**src/rtl/branch_flush_ctrl.sv**
```systemverilog
// Branch mispredict flush controller for a 4-wide execute stage.
// Picks the oldest mispredicting slot (slot 1 oldest), squashes younger slots
// in the same bundle, redirects fetch, then runs a timed FLUSH/REFILL sequence.
// It also keeps a saturating count of accepted mispredicts.
// Ports:
//   clk, rst                 clock, asynchronous active-high reset
//   ex_valid                 execute bundle valid
//   bne1..bne4               per-slot mispredict flags
//   tgt1..tgt4               per-slot branch targets
//   kill_mask                combinational squash mask (bit i-1 = slot i)
//   redirect_valid           one-cycle fetch redirect pulse
//   redirect_pc              registered redirect target
//   flush_front, stall_fetch front-end flush / fetch stall
//   busy                     controller not idle
//   mispredict_cnt           saturating accepted-mispredict count
module branch_flush_ctrl #(
  parameter int unsigned ADDR_W       = 32,
  parameter int unsigned FLUSH_CYCLES = 2,
  parameter int unsigned CNT_W        = 16
) (
  input  logic              clk,
  input  logic              rst,
  input  logic              ex_valid,
  input  logic              bne1,
  input  logic              bne2,
  input  logic              bne3,
  input  logic              bne4,
  input  logic [ADDR_W-1:0] tgt1,
  input  logic [ADDR_W-1:0] tgt2,
  input  logic [ADDR_W-1:0] tgt3,
  input  logic [ADDR_W-1:0] tgt4,
  output logic [3:0]        kill_mask,
  output logic              redirect_valid,
  output logic [ADDR_W-1:0] redirect_pc,
  output logic              flush_front,
  output logic              stall_fetch,
  output logic              busy,
  output logic [CNT_W-1:0]  mispredict_cnt
);

  localparam int unsigned DC_W = 4;

  typedef enum logic [1:0] {
    IDLE   = 2'd0,
    FLUSH  = 2'd1,
    REFILL = 2'd2
  } state_t;

  state_t            state_q;
  logic [DC_W-1:0]   dcnt_q;
  logic [ADDR_W-1:0] redirect_pc_q;
  logic              redirect_valid_q;
  logic              flush_front_q;
  logic              stall_fetch_q;
  logic              busy_q;
  logic [CNT_W-1:0]  cnt_q;

  logic              trigger;
  logic [3:0]        win_kill;
  logic [ADDR_W-1:0] win_tgt;

  // Oldest-slot priority select; younger flags are don't-care once a winner exists.
  always_comb begin
    win_kill = 4'b0000;
    win_tgt  = tgt1;
    if (bne1) begin
      win_kill = 4'b1110;
      win_tgt  = tgt1;
    end else if (bne2) begin
      win_kill = 4'b1100;
      win_tgt  = tgt2;
    end else if (bne3) begin
      win_kill = 4'b1000;
      win_tgt  = tgt3;
    end else if (bne4) begin
      win_kill = 4'b0000;
      win_tgt  = tgt4;
    end
  end

  // Gated by rst so every output reads 0 while reset is held.
  assign trigger   = ~rst & ex_valid & (state_q == IDLE) & (bne1 | bne2 | bne3 | bne4);
  assign kill_mask = trigger ? win_kill : 4'b0000;

  // Sequencer: outputs are registered alongside the state they belong to.
  always_ff @(posedge clk or posedge rst) begin
    if (rst) begin
      state_q          <= IDLE;
      dcnt_q           <= '0;
      redirect_pc_q    <= '0;
      redirect_valid_q <= 1'b0;
      flush_front_q    <= 1'b0;
      stall_fetch_q    <= 1'b0;
      busy_q           <= 1'b0;
      cnt_q            <= '0;
    end else begin
      redirect_valid_q <= 1'b0;
      case (state_q)
        IDLE: begin
          if (trigger) begin
            state_q          <= FLUSH;
            redirect_pc_q    <= win_tgt;
            dcnt_q           <= DC_W'(FLUSH_CYCLES - 1);
            redirect_valid_q <= 1'b1;
            flush_front_q    <= 1'b1;
            stall_fetch_q    <= 1'b1;
            busy_q           <= 1'b1;
            if (cnt_q != '1) begin
              cnt_q <= cnt_q + CNT_W'(1);
            end
          end
        end
        FLUSH: begin
          if (dcnt_q == '0) begin
            state_q       <= REFILL;
            flush_front_q <= 1'b0;
            stall_fetch_q <= 1'b0;
          end else begin
            dcnt_q <= dcnt_q - DC_W'(1);
          end
        end
        REFILL: begin
          state_q <= IDLE;
          busy_q  <= 1'b0;
        end
        default: begin
          state_q       <= IDLE;
          flush_front_q <= 1'b0;
          stall_fetch_q <= 1'b0;
          busy_q        <= 1'b0;
        end
      endcase
    end
  end

  assign redirect_valid = redirect_valid_q;
  assign redirect_pc    = redirect_pc_q;
  assign flush_front    = flush_front_q;
  assign stall_fetch    = stall_fetch_q;
  assign busy           = busy_q;
  assign mispredict_cnt = cnt_q;

endmodule

```
**config.mk**
```make
export PLATFORM = asap7
export DESIGN_NAME = branch_flush_ctrl
export DESIGN_NICKNAME = d
export VERILOG_FILES = /design/src/rtl/branch_flush_ctrl.sv
export SDC_FILE = /design/constraint.sdc
export NUM_CORES = 1
export LEC_CHECK = 0
export BUFFER_PORTS_ARGS = -buffer_cell BUFx2_ASAP7_75t_R
export CAP_MARGIN = 0
export CORE_MARGIN = 1
export CORE_UTILIZATION = 51
export CORNER = TC
export DETAILED_ROUTE_END_ITERATION = 10
export GPL_TIMING_DRIVEN = 0
export PLACE_DENSITY_LB_ADDON = 0.05
export SYNTH_ARGS = -nofsm -noshare
export SYNTH_HDL_FRONTEND = slang
export SYNTH_SLANG_ARGS = --single-unit
export TNS_END_PERCENT = 100
```
**constraint.sdc**
```tcl
# times in ps, capacitances in fF
create_clock -name clk -period 582 [get_ports clk]
set_input_delay 174.6 -clock clk [delete_from_list [all_inputs] [get_ports clk]]
set_output_delay 174.6 -clock clk [all_outputs]
set_load 5 [all_outputs]
```
**asap7_excerpts/config.mk**
```make
# Some lines of asap7/config.mk
# The design's config.mk overrides what is set with ?=.
export DONT_USE_CELLS          = *x1p*_ASAP7* *xp*_ASAP7*
export DONT_USE_CELLS          += SDF* ICG*
export IO_PLACER_H             ?= M4
export IO_PLACER_V             ?= M5
export PLACE_DENSITY ?= 0.60
export MIN_ROUTING_LAYER       ?= M2
export MIN_CLK_ROUTING_LAYER   ?= M4
export MAX_ROUTING_LAYER       ?= M7
```
**asap7_excerpts/tech.lef**
```lef
# Some lines of asap7/lef/asap7_tech_1x_201209.lef
LAYER M2
  TYPE ROUTING ;
  DIRECTION HORIZONTAL ;
  WIDTH 0.018 ;
  PITCH 0.045 0.036 ;
END M2
LAYER M3
  TYPE ROUTING ;
  DIRECTION VERTICAL ;
  PITCH 0.036 ;
  WIDTH 0.018 ;
END M3
LAYER M4
  TYPE ROUTING ;
  DIRECTION HORIZONTAL ;
  PITCH 0.048 ;
  WIDTH 0.024 ;
END M4
LAYER M5
  TYPE ROUTING ;
  DIRECTION VERTICAL ;
  PITCH 0.048 ;
  WIDTH 0.024 ;
END M5
LAYER M6
  TYPE ROUTING ;
  DIRECTION HORIZONTAL ;
  PITCH 0.064 ;
  WIDTH 0.032 ;
END M6
LAYER M7
  TYPE ROUTING ;
  DIRECTION VERTICAL ;
  PITCH 0.064 ;
  WIDTH 0.032 ;
  TYPE ROUTING ;
  DIRECTION VERTICAL ;
END M7
# Some lines of asap7/lef/asap7sc7p5t_28_R_1x_220121a.lef
SITE asap7sc7p5t
  CLASS CORE ;
  SIZE 0.054 BY 0.270 ;
END asap7sc7p5t
```
**asap7_excerpts/setRC.tcl**
```tcl
# Some lines of asap7/setRC.tcl
# kohm/um and fF/um, for estimates until the routed wires are extracted.
set_layer_rc -layer M2 -resistance 4.62311E-02 -capacitance 1.84542E-01
set_layer_rc -layer M3 -resistance 3.63251E-02 -capacitance 1.53955E-01
set_layer_rc -layer M4 -resistance 2.03083E-02 -capacitance 1.89434E-01
set_layer_rc -layer M5 -resistance 1.93005E-02 -capacitance 1.71593E-01
set_layer_rc -layer M6 -resistance 1.18619E-02 -capacitance 1.76146E-01
set_layer_rc -layer M7 -resistance 1.25311E-02 -capacitance 1.47030E-01
set_wire_rc -signal -resistance 3.23151E-02 -capacitance 1.73323E-01
set_wire_rc -clock -resistance 5.13971E-02 -capacitance 1.44549E-01
```
**asap7_excerpts/cells.lib**
```liberty
/* Excerpt of the cell library that the flow read, with its values unchanged. It holds, for a
   selection of cell families, the type with the most instances after synthesis (run 1). Some cells
   of the worst setup path after synthesis (run 1) are included. Some of that path's arcs have their
   delay table, in full. Where several tables fit an arc's edges, the slowest sets its delay; tables
   that set no delay on this path are left out. The other tables are samples, cut to their first
   index points. All files have the units and conditions of the first. Everything else is left out.
   */
/* asap7/lib/NLDM/asap7sc7p5t_INVBUF_RVT_TT_nldm_220122.lib.gz */
library (asap7sc7p5t_INVBUF_RVT_TT_nldm_211120) {
  delay_model : table_lookup;
  capacitive_load_unit (1,ff);
  leakage_power_unit : "1pW";
  time_unit : "1ps";
  voltage_unit : "1V";
  nom_temperature : 25;
  nom_voltage : 0.7;
  operating_conditions (PVT_0P7V_25C) {
    process : 1;
    temperature : 25;
    voltage : 0.7;
  }
  lu_table_template (delay_template_7x7_x1) {
    variable_1 : input_net_transition;
    variable_2 : total_output_net_capacitance;
  }
  cell (INVx1_ASAP7_75t_R) {
    area : 0.04374;
    leakage_power () {
      value : 51.1588;
    }
    pin (Y) {
      direction : output;
      function : "!A";
    }
    pin (A) {
      direction : input;
      capacitance : 0.619928;
    }
  }
  cell (INVx2_ASAP7_75t_R) {
    area : 0.05832;
    pin (Y) {
      direction : output;
      function : "!A";
      timing () {
        related_pin : "A";
        timing_sense : negative_unate;
        timing_type : combinational;
        cell_rise (delay_template_7x7_x1) {
          index_1 ("5, 10, 20, 40, 80, 160, 320");
          index_2 ("1.44, 2.88, 5.76, 11.52, 23.04, 46.08, 92.16");
          values ( \
            "6.49347, 9.41474, 15.2047, 26.5584, 49.3146, 94.8683, 185.85", \
            "8.27935, 11.1874, 16.9408, 28.3718, 51.0889, 96.5722, 187.521", \
            "11.0707, 14.8192, 20.7805, 32.1129, 54.7735, 100.292, 191.147", \
            "14.8689, 20.0835, 27.8112, 39.6002, 62.1793, 107.58, 198.812", \
            "20.0249, 27.2426, 38.1003, 53.869, 77.4781, 122.866, 213.88", \
            "27.0267, 36.9854, 52.263, 74.0819, 105.708, 153.744, 243.782", \
            "36.7686, 50.5268, 71.2707, 101.886, 145.512, 209.626, 305.512" \
          );
        }
      }
    }
    pin (A) {
      direction : input;
      capacitance : 1.19281;
    }
  }
}
/* asap7/lib/NLDM/asap7sc7p5t_OA_RVT_TT_nldm_211120.lib.gz */
library (asap7sc7p5t_OA_RVT_TT_nldm_211120) {
  lu_table_template (delay_template_7x7_x1) {
    variable_1 : input_net_transition;
    variable_2 : total_output_net_capacitance;
  }
  cell (OA21x2_ASAP7_75t_R) {
    area : 0.10206;
    pin (Y) {
      direction : output;
      function : "(A1 * B) + (A2 * B)";
      timing () {
        related_pin : "B";
        timing_sense : positive_unate;
        timing_type : combinational;
        when : "(A1 * !A2)";
        cell_rise (delay_template_7x7_x1) {
          index_1 ("5, 10, 20, 40, 80, 160, 320");
          index_2 ("1.44, 2.88, 5.76, 11.52, 23.04, 46.08, 92.16");
          values ( \
            "21.7928, 25.4705, 31.8497, 43.6419, 66.6094, 112.272, 203.448", \
            "22.9436, 26.6196, 33.0126, 44.8115, 67.7867, 113.45, 204.626", \
            "25.2324, 28.9025, 35.2839, 47.0827, 70.0692, 115.737, 206.917", \
            "29.2952, 33.0099, 39.4472, 51.2875, 74.2873, 119.955, 211.137", \
            "35.3927, 39.2085, 45.718, 57.6294, 80.7269, 126.425, 217.599", \
            "43.9124, 47.909, 54.5765, 66.5786, 89.7647, 135.739, 226.766", \
            "55.1543, 59.5648, 66.5564, 78.8002, 101.9, 147.681, 239.123" \
          );
        }
      }
    }
    pin (A1) {
      direction : input;
      capacitance : 0.554684;
    }
    pin (A2) {
      direction : input;
      capacitance : 0.584891;
    }
    pin (B) {
      direction : input;
      capacitance : 0.572654;
    }
  }
}
/* asap7/lib/NLDM/asap7sc7p5t_SEQ_RVT_TT_nldm_220123.lib */
library (asap7sc7p5t_SEQ_RVT_TT_nldm_220123) {
  power_lut_template (passive_power_template_7x1) {
    variable_1 : input_transition_time;
  }
  cell (DFFASRHQNx1_ASAP7_75t_R) {
    area : 0.37908;
    leakage_power () {
      value : 288.555;
    }
    pin (QN) {
      direction : output;
      function : "IQN";
    }
    pin (CLK) {
      direction : input;
      capacitance : 0.462899;
      internal_power () {
        when : "(!D * !RESETN * !SETN * !QN)";
        rise_power (passive_power_template_7x1) {
          index_1 ("5, 10");
          values ( \
            "0.267014, 0.264108" \
          );
        }
      }
    }
    pin (D) {
      direction : input;
      capacitance : 0.561679;
    }
    pin (RESETN) {
      direction : input;
      capacitance : 0.73979;
    }
    pin (SETN) {
      direction : input;
      capacitance : 1.07945;
    }
    ff (IQN,IQNN) {
      clear : "!SETN";
      clocked_on : "CLK";
      next_state : "!D";
      preset : "!RESETN";
    }
  }
}
/* asap7/lib/NLDM/asap7sc7p5t_SIMPLE_RVT_TT_nldm_211120.lib.gz */
library (asap7sc7p5t_SIMPLE_RVT_TT_nldm_211120) {
  lu_table_template (delay_template_7x7_x1) {
    variable_1 : input_net_transition;
    variable_2 : total_output_net_capacitance;
  }
  cell (AND2x2_ASAP7_75t_R) {
    area : 0.08748;
    leakage_power () {
      value : 149.786;
    }
    pin (Y) {
      direction : output;
      function : "(A * B)";
    }
    pin (A) {
      direction : input;
      capacitance : 0.483326;
    }
    pin (B) {
      direction : input;
      capacitance : 0.526322;
    }
  }
  cell (AND4x1_ASAP7_75t_R) {
    area : 0.10206;
    pin (Y) {
      direction : output;
      function : "(A * B * C * D)";
      timing () {
        related_pin : "D";
        timing_sense : positive_unate;
        timing_type : combinational;
        cell_rise (delay_template_7x7_x1) {
          index_1 ("5, 10, 20, 40, 80, 160, 320");
          index_2 ("0.72, 1.44, 2.88, 5.76, 11.52, 23.04, 46.08");
          values ( \
            "29.5886, 33.749, 40.7354, 53.0173, 76.1411, 121.677, 212.504", \
            "30.4969, 34.6569, 41.6379, 53.9234, 77.0467, 122.586, 213.414", \
            "32.0554, 36.2086, 43.1849, 55.4628, 78.6047, 124.145, 214.974", \
            "34.6562, 38.8643, 45.865, 58.1706, 81.3226, 126.866, 217.701", \
            "38.5655, 42.8539, 50.0161, 62.5208, 85.8363, 131.424, 222.226", \
            "44.3207, 48.7929, 56.1568, 68.806, 92.2608, 138.17, 229.015", \
            "52.2976, 57.1565, 64.9363, 77.9742, 101.703, 147.589, 238.849" \
          );
        }
      }
    }
    pin (A) {
      direction : input;
      capacitance : 0.59462;
    }
    pin (B) {
      direction : input;
      capacitance : 0.552521;
    }
    pin (C) {
      direction : input;
      capacitance : 0.549304;
    }
    pin (D) {
      direction : input;
      capacitance : 0.567779;
    }
  }
}
```
* Use of the excerpt's cells after synthesis (run 1)
** Cells by type
- INVx1 :: count 79, area 3.455 µm²
- DFFASRHQNx1 :: count 57, area 21.608 µm²
- AND2x2 :: count 51, area 4.461 µm²
- OA21x2 :: count 20, area 2.041 µm²
- AND4x1 :: count 11, area 1.123 µm²
- INVx2 :: count 1, area 0.058 µm²
- types not in the excerpt (28) :: count 251, area 27.862 µm²
- total :: count 470, area 60.609 µm²

* Slew, load and delay along the worst setup path after synthesis (run 1)
No wires, ideal clock.
** Launch
- Path type :: input-to-output
- Input arrival :: 174.6 ps
** Arc by arc
- INVx2 :: pins A->Y, transitions fall->rise, slew at the input 0.0 ps, load capacitance 42.74 fF, arc delay 86.5 ps, arrival at the output 261.1 ps
- AND4x1 :: pins D->Y, transitions rise->rise, slew at the input 188.2 ps, load capacitance 3.50 fF, arc delay 60.5 ps, arrival at the output 321.6 ps
- OA21x2 :: pins B->Y, transitions rise->rise, slew at the input 40.5 ps, load capacitance 5.00 fF, arc delay 37.8 ps, arrival at the output 359.4 ps
** End of the path
- Data arrival time :: 359.4 ps
- Required time :: 407.4 ps
- Path slack :: 48.0 ps

==> summary.txt, run 1 <==
Status
  • Status: finished, final reports clean

Synthesis
  • Mapped Cells: 470
  • Yosys warning count: 1
  • Number of distinct library cells after synthesis: 34
  • Average footprint of a synthesized cell: 0.1290 µm²
  • Async S/R FF share, synth: 100.0%
  • Top FF cell, synth: DFFASRHQNx1_ASAP7_75t_R
  • Most common cell in the synthesized netlist: INVx1_ASAP7_75t_R
  • Synth top area cells: DFFASRHQNx1_ASAP7_75t_R 36%, AND2x2_ASAP7_75t_R 7.4%, AO21x1_ASAP7_75t_R 7.2%
  • Summed instance area of the synthesized netlist: just over 60 µm²
  • Sequential share of the synthesized area: 35.65%
  • Top cell type by total area after synthesis: DFFASRHQNx1_ASAP7_75t_R
  • Share of the synthesized area in the top cell type: 35.65%
  • Top post-synthesis cells by count: 79 x INVx1_ASAP7_75t_R, 57 x DFFASRHQNx1_ASAP7_75t_R, 51 x AND2x2_ASAP7_75t_R
  • #FFs+latches synth: 57

Finish
  • Synthesis-to-layout area growth: 33.03%
  • Area taken by multi-input logic gates: around 32 µm²
  • Number of diodes added for antenna fixing: 0
  • Share of the core filled with cells in the final layout: between 60% and 70%
  • Number of filler instances in the final layout: 679
  • Area of all sequential standard cells: between 20 and 25 µm²
  • Nets@finish: between 800 and 900
  • Fraction of final layout cells with drive strength greater than 1: 53.15%

Die
  • Die outline width: 12.90 µm
  • Total Die Area: roughly 170 µm²
  • Floorplan core area: around 120 µm²
  • Number of rows in the core area: 40
  • Die height: roughly 13 µm
  • Number of primary I/O pins: approximately 190
  • Effective utilization at floorplan: between 50% and 60%

Drt
  • Count of TritonRoute iterations in the first routing pass: 4
  • Detailed-route wire length per cell: approximately 2.0 µm
  • Number of nets still failing antenna checks after routing: 0
  • Wire length on M4: between 200 and 250 µm
  • Vias per Instance: ~6.5
  • M2 wire length: roughly 560 µm
  • Via count of the routed design: 5,284
  • WL M3: slightly above 700 µm
  • Routed wire length: about 1.6 mm
  • DRC Markers: 0
  • Detailed Route Iter0 Violations: 79

Setup path
  • Cell with the largest stage delay on the worst path: AND4x1_ASAP7_75t_R
  • Setup Crit Path Kind: in -> out
  • CP Buf/Inv Count: 3
  • Type of element capturing the critical path: output pin
  • Cell family with the largest share of critical-path delay: buffers and inverters
  • WP data required: between 400 and 500 ps
  • Cell Chain, Critical Path: BUFx2 -> INVx3 -> AND4x1 -> AND2x2 -> BUFx2
  • CP arrival: between 300 and 400 ps
  • Largest driver fanout on the critical path: 58
  • Depth of the critical timing path with buffers and inverters included: 5
  • Most Frequent Cell on Critical Path: BUFx2_ASAP7_75t_R
  • Peak per-stage delay on the critical path: about 67 ps
  • CP startpoint kind: primary input
  • R2R cell count: 6

Run
  • Number of max-cap violations: 0

Placed design
  • Number of buffer cells added on primary ports: 188
  • DP Wirelength: around 1.2 mm
  • Final GP Congestion: 0.5772

CTS
  • Post-CTS setup-driven buffer insertion count: 0
  • Total of hold buffers inserted after clock tree synthesis: 0
  • CTS buffer count: 9
  • Post-CTS clock slew at the launch and capture registers of the worst setup and hold paths: around 21 ps
  • Clk buf depth: 2
  • Worst-Skew Late Latency: 62 ps
  • Number of clock sinks seen by CTS: 57
  • Clock tree from TritonCTS: built
  • CTS H-Tree Depth: 3
  • Cell at the root of the clock tree: BUFx4_ASAP7_75t_R

Global routing
  • First-pass GRT wire length: about 2.4 mm
  • Pin count of the biggest net entering global routing: between 50 and 60
  • Overall global routing resource usage: a little under an eighth
  • Via count of the first global-routing pass: ~5,100
  • Overall overflow remaining after global route: 0

Power and ir drop
  • IR drop worst, VDD: around 0.0046 V
  • Power per cell area: between 8000 and 9000 nW/µm²
  • P_leak: approximately 60 nW

Timing
  • Unrepaired setup endpoints after global routing: no
  • Minimum clock period: 566.5 ps
  • Setup_tns: 0 ps
  • Final setup violation count: 0
  • Worst slew margin relative to its limit: about two fifths
  • Number of endpoints with negative hold slack in the final report: 0
  • Worst-Margin Slew: 189.6 ps
  • Period utilisation layout: 97.33%
  • Largest clock skew in the final design: around 4.5 ps
  • Max-slew violation count: 0
  • Max Clock Freq: about 1.8 GHz

Hold path
  • Worst hold path stage count: 1
  • Class of the tightest hold or removal check: reg -> reg
per-layer routing:
metal	GRT usage, %	up-vias
M1	-	2019
M2	24.79	2742
M3	21.92	403
M4	6.013	116
M5	4.770	2
M6	0	2
M7	0	-
layout by cell type (no fill, tap or decap), types with 9 or more instances in the layout:
| master | netlist | routed |
|---|---|---|
| OAI21x1_ASAP7_75t_R | 18 | 18 |
| OA21x2_ASAP7_75t_R | 20 | 20 |
| BUFx2_ASAP7_75t_R | 21 | 210 |
| AO21x1_ASAP7_75t_R | 50 | 50 |
| AND4x1_ASAP7_75t_R | 11 | 11 |
| BUFx4_ASAP7_75t_R | 0 | 9 |
| TIEHIx1_ASAP7_75t_R | 1 | 57 |
| OR3x1_ASAP7_75t_R | 20 | 20 |
| OR2x2_ASAP7_75t_R | 18 | 18 |
| AND3x1_ASAP7_75t_R | 24 | 24 |
| XNOR2x2_ASAP7_75t_R | 11 | 11 |
| OA31x2_ASAP7_75t_R | 16 | 16 |
| OA211x2_ASAP7_75t_R | 15 | 15 |
| AO22x2_ASAP7_75t_R | 15 | 15 |
| DFFASRHQNx1_ASAP7_75t_R | 57 | 57 |
| AND2x2_ASAP7_75t_R | 51 | 51 |
| INVx1_ASAP7_75t_R | 79 | 79 |
path summary, 6_finish.rpt:
kind	startpoint	to	slack (ps)
max	rst	kill_mask[1]	16
max in group asynchronous	rst	redirect_pc[6]	389
min reg2reg	redirect_pc[30]	redirect_pc[30]	59
min	redirect_pc[30]	redirect_pc[30]	59
min in group asynchronous	rst	dcnt_q[0]	139
max reg2reg	state_q[1]	mispredict_cnt[7]	280
where the power goes:
part / switching (mW) / total [mW] / internal [mW]
Clock: 0.0490 / 0.0835 / 0.0345
Sequential: 0.0351 / 0.229 / 0.194
Combinational: 0.219 / 0.403 / 0.184
Total: 0.303 / 0.715 / 0.412
what timing repair did:
action                                 CTS  global route
endpoints found under the hold margin    0             0
gates resized for setup                  1             0
setup endpoints to repair                3             0
logic make-up after synthesis:
kind of cell           share of synthesized area [%]
AND/OR/NAND/NOR                                21.36
AO/OA/AOI/OAI                                  27.71
buffers and inverters                          11.35
flip-flops                                     35.65
XOR/XNOR                                       3.777
other                                         0.1443
area by class of cell:
class	count	share of cell area [%]
repair buffers	188	17.00
multi-input cells	297	39.73
well taps	80	2.893
clock inverters	6	0.6510
clock buffers	10	1.230
flip-flops and latches	57	26.80
inverters	81	4.485
plain buffers	33	4.069
tie cells	58	3.146
through the flow:
| step | setup slack [ps] | area, µm² | power [mW] | cells | hold slack (ps) |
|---|---|---|---|---|---|
| finish | 15.52 | 80.63 | 0.7154 | 810 | 59.08 |
| global route | 5.148 | 80.63 | 0.7406 | 810 | 61.82 |
| CTS | 15.35 | 80.63 | 0.7181 | 810 | 59.44 |
| detailed placement | -22.90 | 79.10 | 0.6355 | 794 | 59.14 |
| global placement | -22.15 | 79.10 | 0.6312 | 794 | 57.28 |
| floorplan | 47.97 | 63.06 | 0.5353 | 526 | 55.17 |
sequential cells by signal (all words and copies together) (netlist names):
register,flops
redirect_valid,1
dcnt_q,4
state_q,2
busy,1
mispredict_cnt,16
stall_fetch,1
redirect_pc,32
No activity file was read; power rests on OpenSTA's default activity.
==> run 2: changes to the inputs <==
==> constraint.sdc (replaced) <==
# times in ps, capacitances in fF
create_clock -name clk -period 582 [get_ports clk]
set_input_delay 174.6 -clock clk [delete_from_list [all_inputs] [get_ports clk]]
set_output_delay 174.6 -clock clk [all_outputs]
set_load 10 [all_outputs]
==> summary.txt, run 2 (same netlist as run 1, synthesis figures left out) <==
CTS
  • CTS buffer count: 9 (unchanged)
  • Number of clock sinks seen by CTS: 57 (unchanged)
  • Worst-Skew Late Latency: 62 ps (about the same)
  • Clock tree from TritonCTS: built (unchanged)
  • Total of hold buffers inserted after clock tree synthesis: 0 (unchanged)
  • Post-CTS clock slew at the launch and capture registers of the worst setup and hold paths: 21 ps (about the same)
  • Post-CTS setup-driven buffer insertion count: 0 (unchanged)
  • Clk buf depth: 2 (unchanged)
  • Cell at the root of the clock tree: BUFx4_ASAP7_75t_R (unchanged)
  • CTS H-Tree Depth: 3 (unchanged)

Placed design
  • Dpl cells: 794 (unchanged)
  • Final GP Congestion: 0.5772 (unchanged)
  • DP Wirelength: 1.248 mm (unchanged)
  • Number of buffer cells added on primary ports: 188 (unchanged)

Setup path
  • WP data required: 407 ps (about the same)
  • R2R cell count: 6 (unchanged)
  • CP startpoint kind: primary input (unchanged)
  • Most Frequent Cell on Critical Path: BUFx2_ASAP7_75t_R (unchanged)
  • CP Buf/Inv Count: 3 (unchanged)
  • CP arrival: 385 ps (was 392 ps)
  • Cell Chain, Critical Path: BUFx2 -> INVx4 -> AND4x1 -> AND2x2 -> BUFx2 (was BUFx2 -> INVx3 -> AND4x1 -> AND2x2 -> BUFx2)
  • Peak per-stage delay on the critical path: 64 ps (was 67 ps)
  • Cell with the largest stage delay on the worst path: AND4x1_ASAP7_75t_R (unchanged)
  • Setup Crit Path Kind: in -> out (unchanged)
  • Type of element capturing the critical path: output pin (unchanged)
  • Largest driver fanout on the critical path: 58 (unchanged)
  • Depth of the critical timing path with buffers and inverters included: 5 (unchanged)
  • Cell family with the largest share of critical-path delay: buffers and inverters (unchanged)

Power and ir drop
  • Power per cell area: 10,140 nW/µm² (was 8873 nW/µm²)
  • Total Power: 0.8175 mW (was 0.7154 mW)
  • P_leak: 59.93 nW (was 59.90 nW)
  • IR drop worst, VDD: 0.005330 V (was 0.004563 V)

Finish
  • Number of diodes added for antenna fixing: 0 (unchanged)
  • Synthesis-to-layout area growth: 33.05% (was 33.03%)
  • Fraction of final layout cells with drive strength greater than 1: 53.15% (unchanged)
  • Top library cells by usage in the layout, fill and taps aside: 210 x BUFx2_ASAP7_75t_R, 79 x INVx1_ASAP7_75t_R, 57 x DFFASRHQNx1_ASAP7_75t_R, 57 x TIEHIx1_ASAP7_75t_R, 51 x AND2x2_ASAP7_75t_R (unchanged)
  • Most common library cell in the layout ignoring fill and taps: BUFx2_ASAP7_75t_R (unchanged)
  • Flip-flop count of the largest register after layout: 32 (unchanged)
  • Nets@finish: 860 (unchanged)
  • Number of filler instances in the final layout: 678 (was 679)
  • Final standard cell count with taps included and fillers excluded: 810 (unchanged)

Drt
  • Vias per Instance: 6.517 (was 6.523)
  • WL M3: 711 µm (was 710 µm)
  • Number of nets still failing antenna checks after routing: 0 (unchanged)
  • Detailed Route Iter0 Violations: 79 (unchanged)
  • Via count of the routed design: 5,279 (was 5,284)
  • Count of TritonRoute iterations in the first routing pass: 4 (unchanged)
  • Wire length on M4: 214 µm (unchanged)
  • Routed wire length: 1.597 mm (unchanged)
  • DRC Markers: 0 (unchanged)
  • Detailed-route wire length per cell: 1.972 µm (unchanged)
  • M2 wire length: 555 µm (was 556 µm)

Global routing
  • Via count of the first global-routing pass: 5,075 (unchanged)
  • Overall global routing resource usage: 11.59% (unchanged)
  • First-pass GRT wire length: 2.437 mm (unchanged)
  • Overall overflow remaining after global route: 0 (unchanged)
  • Pin count of the biggest net entering global routing: 59 (unchanged)

Timing
  • Final setup violation count: 0 (unchanged)
  • Unrepaired setup endpoints after global routing: no (unchanged)
  • Number of endpoints with negative hold slack in the final report: 0 (unchanged)
  • Worst-Margin Slew: 155.7 ps (was 189.6 ps)
  • Max-slew violation count: 0 (unchanged)
  • Period utilisation layout: 96.07% (was 97.33%)
  • Minimum clock period: 559.1 ps (was 566.5 ps)
  • Max Clock Freq: 1.789 GHz (was 1.765 GHz)
  • Largest clock skew in the final design: 4.459 ps (was 4.481 ps)
  • Worst slew margin relative to its limit: 51.34% (was 40.75%)

Die
  • Number of rows in the core area: 40 (unchanged)
  • Total Die Area: 166.4 µm² (unchanged)
  • Number of primary I/O pins: 191 (unchanged)
  • Floorplan core area: 117.2 µm² (unchanged)
  • Effective utilization at floorplan: 51.70% (unchanged)
  • Die outline width: 12.90 µm (unchanged)
  • Die height: 12.90 µm (unchanged)

Hold path
  • Class of the tightest hold or removal check: reg -> reg (unchanged)
  • Worst hold path stage count: 1 (unchanged)

Status
  • Status: finished, final reports clean (unchanged)

Run
  • Number of max-cap violations: 0 (unchanged)
==> run 2: per-stage QoR <==
stage          util (%)  hold slack [ps]  setup TNS (ps)  area (µm²)  setup WS, ps
4_1_cts           68.78            59.44               0       80.63         5.136
2_1_floorplan         -            55.17               0       63.06         37.55
3_3_place_gp      67.48            57.28          -93.76       79.10        -32.36
6_report          68.79            59.08               0       80.64         22.90
5_1_grt           68.79            61.82               0       80.64         15.25
3_5_place_dp      67.48            59.14          -95.27       79.10        -33.11
==> run 2: cell type report <==
class / instances / area (µm²) / share of cell area (%)
plain buffers: 33 / 3.281 / 4.068
clock buffers: 10 / 0.9914 / 1.229
clock inverters: 6 / 0.5249 / 0.6509
inverters: 81 / 3.630 / 4.502
multi-input cells: 297 / 32.03 / 39.72
flip-flops and latches: 57 / 21.61 / 26.79
well taps: 80 / 2.333 / 2.893
tie cells: 58 / 2.537 / 3.146
repair buffers: 188 / 13.71 / 17.00
==> run 2: repair_timing <==
action / CTS / global route
resized for setup: 1 / 1
pin swaps: 0 / 0
endpoints found under the setup margin: 3 / 3
==> run 2: report_power, final <==
group          switching, mW  leakage (nW)  internal (mW)
clock network         0.0490          1.76         0.0345
registers             0.0351          10.3          0.194
logic                  0.320          47.9          0.185
total                  0.404          59.9          0.413
==> run 2: final timing paths <==
check | startpoint | end | slack (ps)
max | rst | kill_mask[1] | 23
min | redirect_pc[30] | redirect_pc[30] | 59
max reg2reg | state_q[1] | mispredict_cnt[7] | 280
min reg2reg | redirect_pc[30] | redirect_pc[30] | 59
max in group asynchronous | rst | redirect_pc[6] | 403
min in group asynchronous | rst | dcnt_q[0] | 129
==> run 2: per-layer routing <==
layer | global-route usage, % | vias up | share of wire (%)
M7 | 0 | - | 0
M6 | 0 | 2 | 0
M5 | 4.770 | 2 | 7.3
M4 | 6.013 | 116 | 13
M3 | 21.92 | 405 | 45
M2 | 24.79 | 2735 | 35
M1 | - | 2019 | -
==> run 2: worst register-to-register path: cells and delay by family, from the launching register on <==
| family | cells | stage delay [ps] |
|---|---|---|
| simple gates | 3 | 134 |
| xor+xnor | 1 | 23 |
| buf+inv | 2 | 50 |
| flops | 1 | 76 |
==> run 3: changes to the inputs <==
CELL_PAD_IN_SITES_DETAIL_PLACEMENT = 1   (was default)
CELL_PAD_IN_SITES_GLOBAL_PLACEMENT = 1   (was default)
CORE_UTILIZATION = 38   (was 51)
==> summary.txt, run 3 (same netlist as run 1, synthesis figures left out) <==
Finish
  • Top library cells by usage in the layout, fill and taps aside: 210 x BUFx2_ASAP7_75t_R, 79 x INVx1_ASAP7_75t_R, 57 x DFFASRHQNx1_ASAP7_75t_R, 57 x TIEHIx1_ASAP7_75t_R, 51 x AND2x2_ASAP7_75t_R (unchanged)
  • Number of diodes added for antenna fixing: 0 (unchanged)
  • Most common library cell in the layout ignoring fill and taps: BUFx2_ASAP7_75t_R (unchanged)
  • Fraction of final layout cells with drive strength greater than 1: 53.15% (unchanged)
  • Synthesis-to-layout area growth: 33.87% (was 33.05%)
  • Nets@finish: 860 (unchanged)
  • Flip-flop count of the largest register after layout: 32 (unchanged)
  • Final standard cell count with taps included and fillers excluded: 822 (was 810)

Timing
  • Period utilisation layout: 95.37% (was 96.07%)
  • Worst-Margin Slew: 158.8 ps (was 155.7 ps)
  • Minimum clock period: 555.0 ps (was 559.1 ps)
  • Unrepaired setup endpoints after global routing: no (unchanged)
  • Final setup violation count: 0 (unchanged)
  • Number of endpoints with negative hold slack in the final report: 0 (unchanged)
  • Max Clock Freq: 1.802 GHz (was 1.789 GHz)
  • Worst slew margin relative to its limit: 50.39% (was 51.34%)
  • Largest clock skew in the final design: 4.004 ps (was 4.459 ps)
  • Max-slew violation count: 0 (unchanged)

Hold path
  • Class of the tightest hold or removal check: reg -> reg (unchanged)

Setup path
  • Peak per-stage delay on the critical path: 64 ps (about the same)
  • Cell with the largest stage delay on the worst path: AND4x1_ASAP7_75t_R (unchanged)
  • Setup Crit Path Kind: in -> out (unchanged)
  • Most Frequent Cell on Critical Path: BUFx2_ASAP7_75t_R (unchanged)
  • WP data required: 407 ps (about the same)
  • CP startpoint kind: primary input (unchanged)
  • Type of element capturing the critical path: output pin (unchanged)
  • Cell Chain, Critical Path: BUFx2 -> INVx4 -> AND4x1 -> AND2x2 -> BUFx2 (unchanged)
  • CP arrival: 380 ps (was 385 ps)
  • Largest driver fanout on the critical path: 58 (unchanged)

CTS
  • Number of clock sinks seen by CTS: 57 (unchanged)
  • Worst-Skew Late Latency: 62 ps (about the same)
  • Clock tree from TritonCTS: built (unchanged)
  • CTS buffer count: 9 (unchanged)
  • Post-CTS clock slew at the launch and capture registers of the worst setup and hold paths: 20 ps (was 21 ps)
  • Clk buf depth: 2 (unchanged)
  • Cell at the root of the clock tree: BUFx4_ASAP7_75t_R (unchanged)
  • CTS H-Tree Depth: 3 (unchanged)

Die
  • Total Die Area: 214.0 µm² (was 166.4 µm²)
  • Effective utilization at floorplan: 38.79% (was 51.70%)
  • Number of rows in the core area: 46 (was 40)
  • Number of primary I/O pins: 191 (unchanged)
  • Die outline width: 14.63 µm (was 12.90 µm)
  • Die height: 14.63 µm (was 12.90 µm)
  • Floorplan core area: 156.3 µm² (was 117.2 µm²)

Placed design
  • Dpl cells: 806 (was 794)
  • Final GP Congestion: 0.5633 (was 0.5772)
  • DP Wirelength: 1.449 mm (was 1.248 mm)
  • Number of buffer cells added on primary ports: 188 (unchanged)

Power and ir drop
  • Total Power: 0.8264 mW (was 0.8175 mW)
  • IR drop worst, VDD: 0.002002 V (was 0.005330 V)
  • Power per cell area: 10,190 nW/µm² (was 10,140 nW/µm²)
  • P_leak: 60.15 nW (was 59.93 nW)

Drt
  • Detailed-route wire length per cell: 2.190 µm (was 1.972 µm)
  • DRC Markers: 0 (unchanged)
  • Detailed Route Iter0 Violations: 59 (was 79)
  • Vias per Instance: 6.400 (was 6.517)
  • Via count of the routed design: 5,261 (was 5,279)
  • Number of nets still failing antenna checks after routing: 0 (unchanged)
  • Routed wire length: 1.800 mm (was 1.597 mm)
  • Count of TritonRoute iterations in the first routing pass: 4 (unchanged)

Run
  • Number of max-cap violations: 0 (unchanged)

Status
  • Status: finished, final reports clean (unchanged)

Global routing
  • Pin count of the biggest net entering global routing: 59 (unchanged)
  • Overall global routing resource usage: 10.22% (was 11.59%)
  • Overall overflow remaining after global route: 0 (unchanged)
  • Via count of the first global-routing pass: 5,378 (was 5,075)
  • First-pass GRT wire length: 2.708 mm (was 2.437 mm)
run 3: cell types whose count changed in the layout (fill, tap and decap cells not counted):
cell	delta
BUFx8_ASAP7_75t_R	+2
INVx5_ASAP7_75t_R	-2
run 3: routing by layer:
layer | share of wire (%) | track usage, % | vias up | routed length [µm]
M1 | - | - | 2019 | -
M7 | 0 | 0 | - | 0
M3 | 45 | 19.81 | 323 | 811
M2 | 36 | 21.05 | 2812 | 651
M6 | 0 | 0 | 0 | 0
M5 | 6.8 | 4.422 | 2 | 123
M4 | 12 | 5.044 | 105 | 214
run 3: final cells by class:
cell class | count | area, µm²
plain buffers | 33 | 3.281
clock buffers | 12 | 1.341
clock inverters | 4 | 0.3208
fillers | 1201 | 75.13
inverters | 81 | 3.630
multi-input cells | 297 | 32.03
flip-flops and latches | 57 | 21.61
well taps | 92 | 2.683
tie cells | 58 | 2.537
repair buffers | 188 | 13.71
run 3: what timing repair did:
item                                    CTS  global route
hold buffers                              0             0
endpoints found under the setup margin    3             3
setup buffers                             0             0
gates resized for setup                   1             1
run 3: through the flow:
step | instance area, µm² | utilization [%] | setup TNS [ps] | hold slack, ps | worst slack, ps
floorplan | 63.06 | - | 0 | 55.17 | 37.55
global placement | 79.45 | 50.84 | -110.3 | 57.13 | -37.77
detailed placement | 79.45 | 50.84 | -107.8 | 57.60 | -36.94
CTS | 81.12 | 51.91 | 0 | 57.11 | 0.5368
global route | 81.14 | 51.92 | 0 | 59.85 | 16.08
finish | 81.14 | 51.92 | 0 | 57.41 | 26.96
run 3: power by group:
group,switching (mW),leakage [nW],internal [mW],total (mW)
sequential,0.0352,10.3,0.194,0.229
clock,0.0461,1.98,0.0437,0.0899
combinational,0.323,47.9,0.185,0.507
total,0.404,60.2,0.423,0.826
run 3: critical path, delay by kind of cell:
family,cells,cell delay (ps)
simple gates,2,93
buf+inv,3,101
run 3: final timing paths:
path | slack (ps) | end | startpoint | cells after the start
max | 27 | kill_mask[1] | rst | 5
min | 57 | redirect_pc[30] | redirect_pc[30] | 1
max reg2reg | 281 | mispredict_cnt[12] | state_q[0] | 6
min reg2reg | 57 | redirect_pc[30] | redirect_pc[30] | 1
max in group asynchronous | 400 | redirect_pc[14] | rst | 2
min in group asynchronous | 131 | mispredict_cnt[3] | rst | 2
